### src/rtl/cam_pkg.sv
// Shared types for the CAM access controller: operation codes, response
// status codes and the sequencing FSM states.
package cam_pkg;

    typedef enum logic [1:0] {
        OP_LOOKUP = 2'd0,
        OP_INSERT = 2'd1,
        OP_DELETE = 2'd2
    } cam_op_e;

    typedef enum logic [1:0] {
        ST_OK      = 2'd0,
        ST_FULL    = 2'd1,
        ST_EVICTED = 2'd2
    } cam_status_e;

    typedef enum logic [2:0] {
        S_IDLE   = 3'd0,
        S_SEARCH = 3'd1,
        S_EVAL   = 3'd2,
        S_WRITE  = 3'd3,
        S_RESP   = 3'd4
    } cam_ctrl_state_e;

    // The reserved encoding 3 behaves as a plain lookup.
    function automatic cam_op_e decode_op(input logic [1:0] raw);
        case (raw)
            2'd1:    decode_op = OP_INSERT;
            2'd2:    decode_op = OP_DELETE;
            default: decode_op = OP_LOOKUP;
        endcase
    endfunction

endpackage

### src/rtl/rr_arbiter.sv
// Round-robin arbiter: picks the first active request at or after rr_ptr and
// advances the pointer past the winner whenever a grant is issued.
module rr_arbiter
    import cam_pkg::*;
#(
    parameter int NUM_REQ = 4
) (
    input  logic                       clk,
    input  logic                       rst,
    input  logic [NUM_REQ-1:0]         req,
    input  logic                       en,
    output logic [NUM_REQ-1:0]         grant,
    output logic [$clog2(NUM_REQ)-1:0] grant_idx,
    output logic                       grant_valid
);

    localparam int IDW = $clog2(NUM_REQ);

    logic [IDW-1:0] rr_ptr_reg;
    logic [IDW-1:0] rr_ptr_next;
    logic [IDW-1:0] sel;
    logic [IDW-1:0] cand;
    logic           found;

    always_comb begin
        found = 1'b0;
        sel   = '0;
        cand  = '0;
        for (int i = 0; i < NUM_REQ; i++) begin
            cand = IDW'((int'(rr_ptr_reg) + i) % NUM_REQ);
            if (!found && req[cand]) begin
                found = 1'b1;
                sel   = cand;
            end
        end
    end

    // Wrap explicitly so non-power-of-two requester counts stay in range.
    assign rr_ptr_next = (sel == IDW'(NUM_REQ - 1)) ? '0 : sel + 1'b1;

    always_ff @(posedge clk or negedge rst) begin
        if (!rst) begin
            rr_ptr_reg <= '0;
        end else if (en && found) begin
            rr_ptr_reg <= rr_ptr_next;
        end
    end

    assign grant_idx   = sel;
    assign grant_valid = en && found;

    generate
        for (genvar gi = 0; gi < NUM_REQ; gi++) begin : g_grant
            assign grant[gi] = grant_valid && (sel == IDW'(gi));
        end
    endgenerate

endmodule

### src/rtl/cam_access_ctrl.sv
// Shares one CAM array between several requesters: arbitrates, runs a
// search, optionally writes or invalidates, and returns one tagged response.
module cam_access_ctrl
    import cam_pkg::*;
#(
    parameter int NUM_REQ       = 4,
    parameter int CAM_WIDTH     = 32,
    parameter int NUM_CELL      = 16,
    parameter int EVICT_ON_FULL = 1
) (
    input  logic                          clk,
    input  logic                          rst,
    input  logic [NUM_REQ-1:0]            req_valid,
    output logic [NUM_REQ-1:0]            req_ready,
    input  logic [NUM_REQ*2-1:0]          req_op,
    input  logic [NUM_REQ*CAM_WIDTH-1:0]  req_key,
    output logic                          rsp_valid,
    input  logic                          rsp_ready,
    output logic [$clog2(NUM_REQ)-1:0]    rsp_id,
    output logic                          rsp_hit,
    output logic [$clog2(NUM_CELL)-1:0]   rsp_idx,
    output logic [1:0]                    rsp_status,
    output logic [CAM_WIDTH-1:0]          cam_key,
    output logic                          cam_search_en,
    output logic                          cam_write_en,
    output logic                          cam_inval_en,
    output logic [$clog2(NUM_CELL)-1:0]   cam_idx,
    input  logic                          cam_hit,
    input  logic [$clog2(NUM_CELL)-1:0]   cam_hit_idx,
    input  logic                          cam_full,
    input  logic [$clog2(NUM_CELL)-1:0]   cam_free_idx
);

    localparam int IDW = $clog2(NUM_REQ);
    localparam int CIW = $clog2(NUM_CELL);

    cam_ctrl_state_e state_reg, state_next;

    logic [NUM_REQ-1:0] arb_grant;
    logic [IDW-1:0]     arb_idx;
    logic               arb_valid;
    logic               arb_en;

    cam_op_e            op_reg;
    logic [CAM_WIDTH-1:0] key_reg;
    logic [IDW-1:0]     id_reg;
    logic               hit_reg;
    logic [CIW-1:0]     idx_reg;
    cam_status_e        status_reg;
    logic               inval_reg;
    logic [CIW-1:0]     victim_reg;

    logic               need_write;
    logic               eval_inval;
    logic [CIW-1:0]     eval_idx;
    cam_status_e        eval_status;

    assign arb_en = (state_reg == S_IDLE);

    rr_arbiter #(
        .NUM_REQ(NUM_REQ)
    ) u_arb (
        .clk        (clk),
        .rst        (rst),
        .req        (req_valid),
        .en         (arb_en),
        .grant      (arb_grant),
        .grant_idx  (arb_idx),
        .grant_valid(arb_valid)
    );

    // Decision taken from the CAM result; only consumed while in EVAL.
    always_comb begin
        need_write  = 1'b0;
        eval_inval  = 1'b0;
        eval_idx    = '0;
        eval_status = ST_OK;
        case (op_reg)
            OP_INSERT: begin
                if (cam_hit) begin
                    eval_idx = cam_hit_idx;
                end else if (!cam_full) begin
                    need_write = 1'b1;
                    eval_idx   = cam_free_idx;
                end else if (EVICT_ON_FULL != 0) begin
                    need_write  = 1'b1;
                    eval_idx    = victim_reg;
                    eval_status = ST_EVICTED;
                end else begin
                    eval_status = ST_FULL;
                end
            end
            OP_DELETE: begin
                if (cam_hit) begin
                    need_write = 1'b1;
                    eval_inval = 1'b1;
                    eval_idx   = cam_hit_idx;
                end
            end
            default: begin
                if (cam_hit) begin
                    eval_idx = cam_hit_idx;
                end
            end
        endcase
    end

    always_ff @(posedge clk or negedge rst) begin
        if (!rst) begin
            state_reg <= S_IDLE;
        end else begin
            state_reg <= state_next;
        end
    end

    always_comb begin
        state_next = state_reg;
        case (state_reg)
            S_IDLE:   if (arb_valid) state_next = S_SEARCH;
            S_SEARCH: state_next = S_EVAL;
            S_EVAL:   state_next = need_write ? S_WRITE : S_RESP;
            S_WRITE:  state_next = S_RESP;
            S_RESP:   if (rsp_ready) state_next = S_IDLE;
            default:  state_next = S_IDLE;
        endcase
    end

    always_comb begin
        req_ready     = '0;
        cam_search_en = 1'b0;
        cam_write_en  = 1'b0;
        cam_inval_en  = 1'b0;
        rsp_valid     = 1'b0;
        case (state_reg)
            S_IDLE:   req_ready     = arb_grant;
            S_SEARCH: cam_search_en = 1'b1;
            S_WRITE: begin
                cam_write_en = !inval_reg;
                cam_inval_en = inval_reg;
            end
            S_RESP:   rsp_valid     = 1'b1;
            default: ;
        endcase
    end

    // Capture registers; key stays put from SEARCH through WRITE.
    always_ff @(posedge clk or negedge rst) begin
        if (!rst) begin
            op_reg     <= OP_LOOKUP;
            key_reg    <= '0;
            id_reg     <= '0;
            hit_reg    <= 1'b0;
            idx_reg    <= '0;
            status_reg <= ST_OK;
            inval_reg  <= 1'b0;
            victim_reg <= '0;
        end else begin
            if (state_reg == S_IDLE && arb_valid) begin
                op_reg  <= decode_op(req_op[arb_idx*2 +: 2]);
                key_reg <= req_key[arb_idx*CAM_WIDTH +: CAM_WIDTH];
                id_reg  <= arb_idx;
            end
            if (state_reg == S_EVAL) begin
                hit_reg    <= cam_hit;
                idx_reg    <= eval_idx;
                status_reg <= eval_status;
                inval_reg  <= eval_inval;
                if (eval_status == ST_EVICTED) begin
                    victim_reg <= victim_reg + 1'b1;
                end
            end
        end
    end

    assign cam_key    = key_reg;
    assign cam_idx    = idx_reg;
    assign rsp_id     = id_reg;
    assign rsp_hit    = hit_reg;
    assign rsp_idx    = idx_reg;
    assign rsp_status = status_reg;

endmodule
### config.mk
export PLATFORM = ihp-sg13g2
export DESIGN_NAME = cam_access_ctrl
export DESIGN_NICKNAME = d
export VERILOG_FILES = /design/src/rtl/cam_pkg.sv /design/src/rtl/rr_arbiter.sv /design/src/rtl/cam_access_ctrl.sv
export SDC_FILE = /design/constraint.sdc
export NUM_CORES = 1
export LEC_CHECK = 0
export BUFFER_PORTS_ARGS = -buffer_cell sg13g2_buf_2
export CELL_PAD_IN_SITES_DETAIL_PLACEMENT = 0
export CELL_PAD_IN_SITES_GLOBAL_PLACEMENT = 1
export CORE_AREA = 18 18 147 150
export DETAILED_ROUTE_END_ITERATION = 8
export DIE_AREA = 0 0 165 168
export PLACE_DENSITY = 0.87
export SLEW_MARGIN = 20
export SYNTH_ARGS = -nofsm -noshare
export SYNTH_HDL_FRONTEND = slang
export SYNTH_SLANG_ARGS = --single-unit
### constraint.sdc
create_clock -name clk -period 3.1 [get_ports clk]
set_clock_uncertainty 0.1 [all_clocks]
set_input_delay 0.62 -clock clk [delete_from_list [all_inputs] [get_ports clk]]
set_output_delay 0.62 -clock clk [all_outputs]
set_load 0.03 [all_outputs]
==> reports/metrics.cfg, run 1 <==
[sta]
fin_tns_setup_ns=0
fmax_mhz=411
hold_viol=0
setup_viol=0
tightest_slew_ns=0.504
min_period_over_period_pct=78.4
relSlewSlack_pct=79.9
fin_hold_ws_ns=0.187
min_period_ns=2.43
slew_viol_final=0
rsz0062_at_grt=no
drv_fanout=0

[cells_and_area]
layout-drive-gt1-share_pct=34.0
largest_reg_flops=32
layout_common_cells=buf_2, o21ai_1, dfrbpq_1
final_cells=635
finalNetCount=786
layout_commonest_cell=buf_2
n_antenna_cell=0
final_util_pct=49.3
area_delta_synth_final_pct=30.9

[floorplanning]
die_w_um=165
die-area_mm2=0.0277
core_mm2=0.0165
dieHeight_um=168
taps=0
num_rows=34
initial_core_util_pct=37.6
num_io_pins=206

[placed_design]
place.gp.congestion=0.593
dp.cells=622
hpwl_um=16400
portBuffers=204

[setup_path]
r2r-start=u_arb.rr_ptr_reg[1]
path_class=in -> out
r2r-end=cam_key[2]
worstPathRequired_ns=2.38
endpoint_kind=output pin
worst-path-max-fanout=7
worstSetupStartpoint=req_valid[3]
ff2ff_setup_slack_ns=1.25
cp-start-kind=input port
worst-r2r-cell-count=9
worstPathArrival_ns=1.71

[cts]
cts_root_buf=buf_4
numCtsBuffers=9
cts_tree=built
holdBufCountCts=0
cts_setup_buffers=0
cts-resized-gates=0
clock_sink_count=52
clk_pin_slew_ns=0.05
clock_latency_ns=0.24
htreeDepth=3
cts_buffer_depth=2

[route]
drt_iter0_markers=229
remaining_drc_errors=0
wl_per_cell_um=31.1
vias=3931
vias_per_cell=6.19
first_pass_iters=4
wl_um=19700
final_antenna_net_count=0

[synthesis]
yosys.area.top_type=dfrbpq_1
syn-cell-area_mm2=0.00622
postSynthCellCount=416
syn_area_per_cell_um2=15.0
seq_area_frac_synth_pct=41.0
syn_nets=569
synthDistinctLibCells=29
yosysWarnings=1
synth.area.top_cells=dfrbpq_1, o21ai_1, a221oi_1
synth-seq-cells=52
yosys.area.top_type_share_pct=41.0

[grt]
grt_max_degree=9
overflow=0
antenna_found_initial=0
grt_pass1_wl_um=28600
grtUsageTotal_pct=9.28
grt_pass1_vias=4073

[outcome]
status=completed

[min_path]
holdCritStartpoint=rsp_id[1]
hold_depth=2
hold_path.class=reg -> reg
whs_endpoint=rsp_id[1]

[power]
p_leak_nw=567
ir_worst_vdd_v=0.00950
p_per_area_mw_per_mm2=410

[run]
max_cap_violations=0

-- Yosys cell counts (all sizes together) --
cell type and number:
dfrbpq 52, o21ai 52, buf 49, inv 42
nand3 42, a21o 35, a22oi 33, a221oi 32
nand2b 15, nand2 11, a21oi 9, mux2 7
nor2 7, or2 6, nand3b 4, nor3 4
xnor2 4, and2 3, and3 2, mux4 2
nor2b 2, nand4 1, nor4 1, tielo 1
-- layout make-up --
| type | count | area (um2) |
|---|---|---|
| fillers | 1002 | 8390 |
| clock inverters | 4 | 21.8 |
| clock buffers | 9 | 131 |
| repair buffers | 255 | 2220 |
| multi-input cells | 272 | 2990 |
| inverters | 42 | 229 |
| tie cells | 1 | 7.26 |
| flip-flops and latches | 52 | 2550 |
-- cell families (layout without fill, tap and decap cells) --
family,after synthesis,in the layout,synth area share (%)
AO/OA/AOI/OAI,161,161,29.4
XOR/XNOR,4,4,0.933
buffers and inverters,91,310,10.9
flip-flops,52,52,41.0
multiplexers,9,9,3.27
other,1,1,0.117
AND/OR/NAND/NOR,98,98,14.4
-- how the worst max path moves through the flow --
stage               cells past startpoint  slack [ns]            to
global route                            7        0.55  req_ready[3]
floorplan                               8        0.78  req_ready[2]
detailed placement                      7        0.69  req_ready[3]
global placement                        7        0.75  req_ready[2]
finish                                  7        0.67  req_ready[3]
CTS                                     7        0.68  req_ready[3]
-- power by group --
part | total (mW) | switching (mW) | internal (mW)
sequential | 1.46 | 0.114 | 1.35
clock | 0.269 | 0.157 | 0.111
combinational | 1.61 | 1.01 | 0.596
total | 3.34 | 1.28 | 2.06
-- stage by stage --
| step | total power, mW | worst slack (ns) | cell area (um2) |
|---|---|---|---|
| floorplan | 2.56 | 0.784 | 6220 |
| global placement | 3.03 | 0.746 | 7990 |
| detailed placement | 3.08 | 0.685 | 7990 |
| CTS | 3.34 | 0.677 | 8140 |
| global route | 3.54 | 0.545 | 8140 |
| finish | 3.34 | 0.668 | 8140 |
-- worst max-delay path: stages --
cell and delay [ns]:
buf_2 0.07, buf_1 0.14, or2_1 0.13, and3_1 0.21, nand2_1 0.21, nor3_1 0.16
buf_2 0.16
-- layer usage --
layer	track usage [%]	up-vias	wire length, um
Metal1	-	1976	-
Metal4	0.257	0	823
Metal3	15.3	127	9280
Metal2	22.2	1828	9640
Metal5	0	-	0
Note: power is estimated with default switching activity, not from simulation.
==> run 2: changes to the inputs <==
CORE_AREA = 18 18 153 156   (was 18 18 147 150)
DIE_AREA = 0 0 171 174   (was 0 0 165 168)
PLACE_DENSITY = 0.8   (was 0.87)
clock period = 2.36 ns   (was 3.1 ns; I/O delays follow)
==> reports/metrics.cfg, run 2 (synthesis results as in run 1) <==
[outcome]
status=completed

[floorplanning]
die-area_mm2=0.0298  ; +7.3%
num_io_pins=206  ; unchanged
dieHeight_um=174  ; +3.6%
initial_core_util_pct=34.0  ; -3.6 points
die_w_um=171  ; +3.6%
num_rows=36  ; +5.9%
taps=0  ; unchanged
core_mm2=0.0183  ; +11%

[cells_and_area]
layout-drive-gt1-share_pct=34.5  ; +0.47 points
largest_reg_flops=32  ; unchanged
area_delta_synth_final_pct=31.4
regArea_mm2=0.00255  ; unchanged
layout_commonest_cell=buf_2
n_antenna_cell=0  ; unchanged
final_util_pct=44.7  ; -4.6 points
finalNetCount=789  ; +0.38%
nFillCells=1149  ; +15%
multi_input_area_mm2=0.00299  ; unchanged
layout_common_cells=buf_2, o21ai_1, dfrbpq_1

[setup_path]
cp_slowest_cell=and3_1
path_class=in -> out
worstPathArrival_ns=1.47  ; -0.24 ns
crit_chain=buf_2 > or2_1 > and3_1 > nand2_1 > nor3_1 > buf_2
cp_top_family=simple AND/OR/NAND/NOR gates
cp-start-kind=input port
endpoint_kind=output pin
worstPathRequired_ns=1.79  ; -0.59 ns
cpMostUsedCell=buf_2
worst-path-max-fanout=8  ; +1
timing.critical_path.buf_inv=2  ; -1
critical-path-max-stage-delay_ns=0.24  ; +0.03 ns

[sta]
hold_viol=0  ; unchanged
setup_viol=0  ; unchanged
tightest_slew_ns=0.490  ; -0.0139 ns
slew_viol_final=0  ; unchanged
drv_fanout=0  ; unchanged
relSlewSlack_pct=80.5  ; +0.55 points
rsz0062_at_grt=no
min_period_over_period_pct=86.4
fin_tns_setup_ns=0  ; unchanged
fmax_mhz=490
min_period_ns=2.04

[power]
ir_worst_vdd_v=0.00946  ; -0.47%
p_leak_nw=673  ; +19%
p_per_area_mw_per_mm2=538  ; +31%

[grt]
grt_pass1_wl_um=29600  ; +3.4%
overflow=0  ; unchanged
grt_max_degree=9  ; unchanged
grtUsageTotal_pct=8.91  ; -0.37 points
grt_pass1_vias=4174  ; +2.5%
antenna_found_initial=0  ; unchanged

[cts]
clock_latency_ns=0.24  ; about the same
cts-resized-gates=0  ; unchanged
clock_sink_count=52  ; unchanged
htreeDepth=3  ; unchanged
cts_tree=built
cts_root_buf=buf_4
cts_setup_buffers=0  ; unchanged
clk_pin_slew_ns=0.05  ; about the same
cts_buffer_depth=2  ; unchanged
numCtsBuffers=9  ; unchanged
holdBufCountCts=0  ; unchanged

[route]
wl_um=20000  ; +1.2%
final_antenna_net_count=0  ; unchanged
vias=3951  ; +0.51%
remaining_drc_errors=0  ; unchanged
drt_iter0_markers=248  ; +8.3%
first_pass_iters=4  ; unchanged
vias_per_cell=6.19  ; about the same
wl_per_cell_um=31.3  ; +0.70%

[placed_design]
portBuffers=204  ; unchanged
hpwl_um=16600  ; +1.3%
place.gp.congestion=0.592  ; -0.12%

[min_path]
hold_path.class=reg -> reg

[run]
max_cap_violations=0  ; unchanged

-- run 2: worst paths after layout --
path	from	end	slack, ns	cells after the start
min	rsp_id[1]	rsp_id[1]	0.19	2
max in group asynchronous	rst	state_reg[0]	1.21	3
max	req_valid[2]	req_ready[2]	0.32	6
max reg2reg	u_arb.rr_ptr_reg[1]	cam_key[27]	0.62	8
min in group asynchronous	rst	cam_key[9]	0.37	1
min reg2reg	rsp_id[1]	rsp_id[1]	0.19	2
-- run 2: layer usage --
layer / part of all wire [%] / wire (um) / global-route usage, % / up-vias
Metal1: - / - / - / 1989
Metal2: 49 / 9730 / 20.9 / 1806
Metal3: 47 / 9380 / 14.9 / 154
Metal4: 4.1 / 817 / 0.373 / 2
Metal5: 0.25 / 49 / 0 / -
-- run 2: metrics by stage --
stage               cell area (um2)  cells  hold slack (ns)  setup slack (ns)  total power [mW]
finish                         8170    638            0.190             0.321              4.40
CTS                            8170    638            0.191             0.332              4.42
detailed placement             8020    625            0.174             0.291              4.07
global route                   8170    638            0.200             0.245              4.70
floorplan                      6220    416            0.160             0.340              3.37
global placement               8020    625            0.177             0.347              4.03
-- run 2: cell type report --
| type | instances | share of cell area [%] |
|---|---|---|
| Clock buffer | 9 | 1.60 |
| Multi-Input combinational cell | 272 | 36.5 |
| Tie cell | 1 | 0.0888 |
| Sequential cell | 52 | 31.2 |
| Inverter | 42 | 2.80 |
| Timing Repair Buffer | 258 | 27.5 |
| Clock inverter | 4 | 0.266 |
-- run 2: power by group --
group	internal (mW)	switching (mW)
Sequential	1.77	0.154
Clock	0.146	0.202
Combinational	0.791	1.34
-- run 2: tightest hold or removal path, stage by stage, from the launching register on --
cell and delay (ns):
dfrbpq_1 0.18, nand2_1 0.03, o21ai_1 0.04
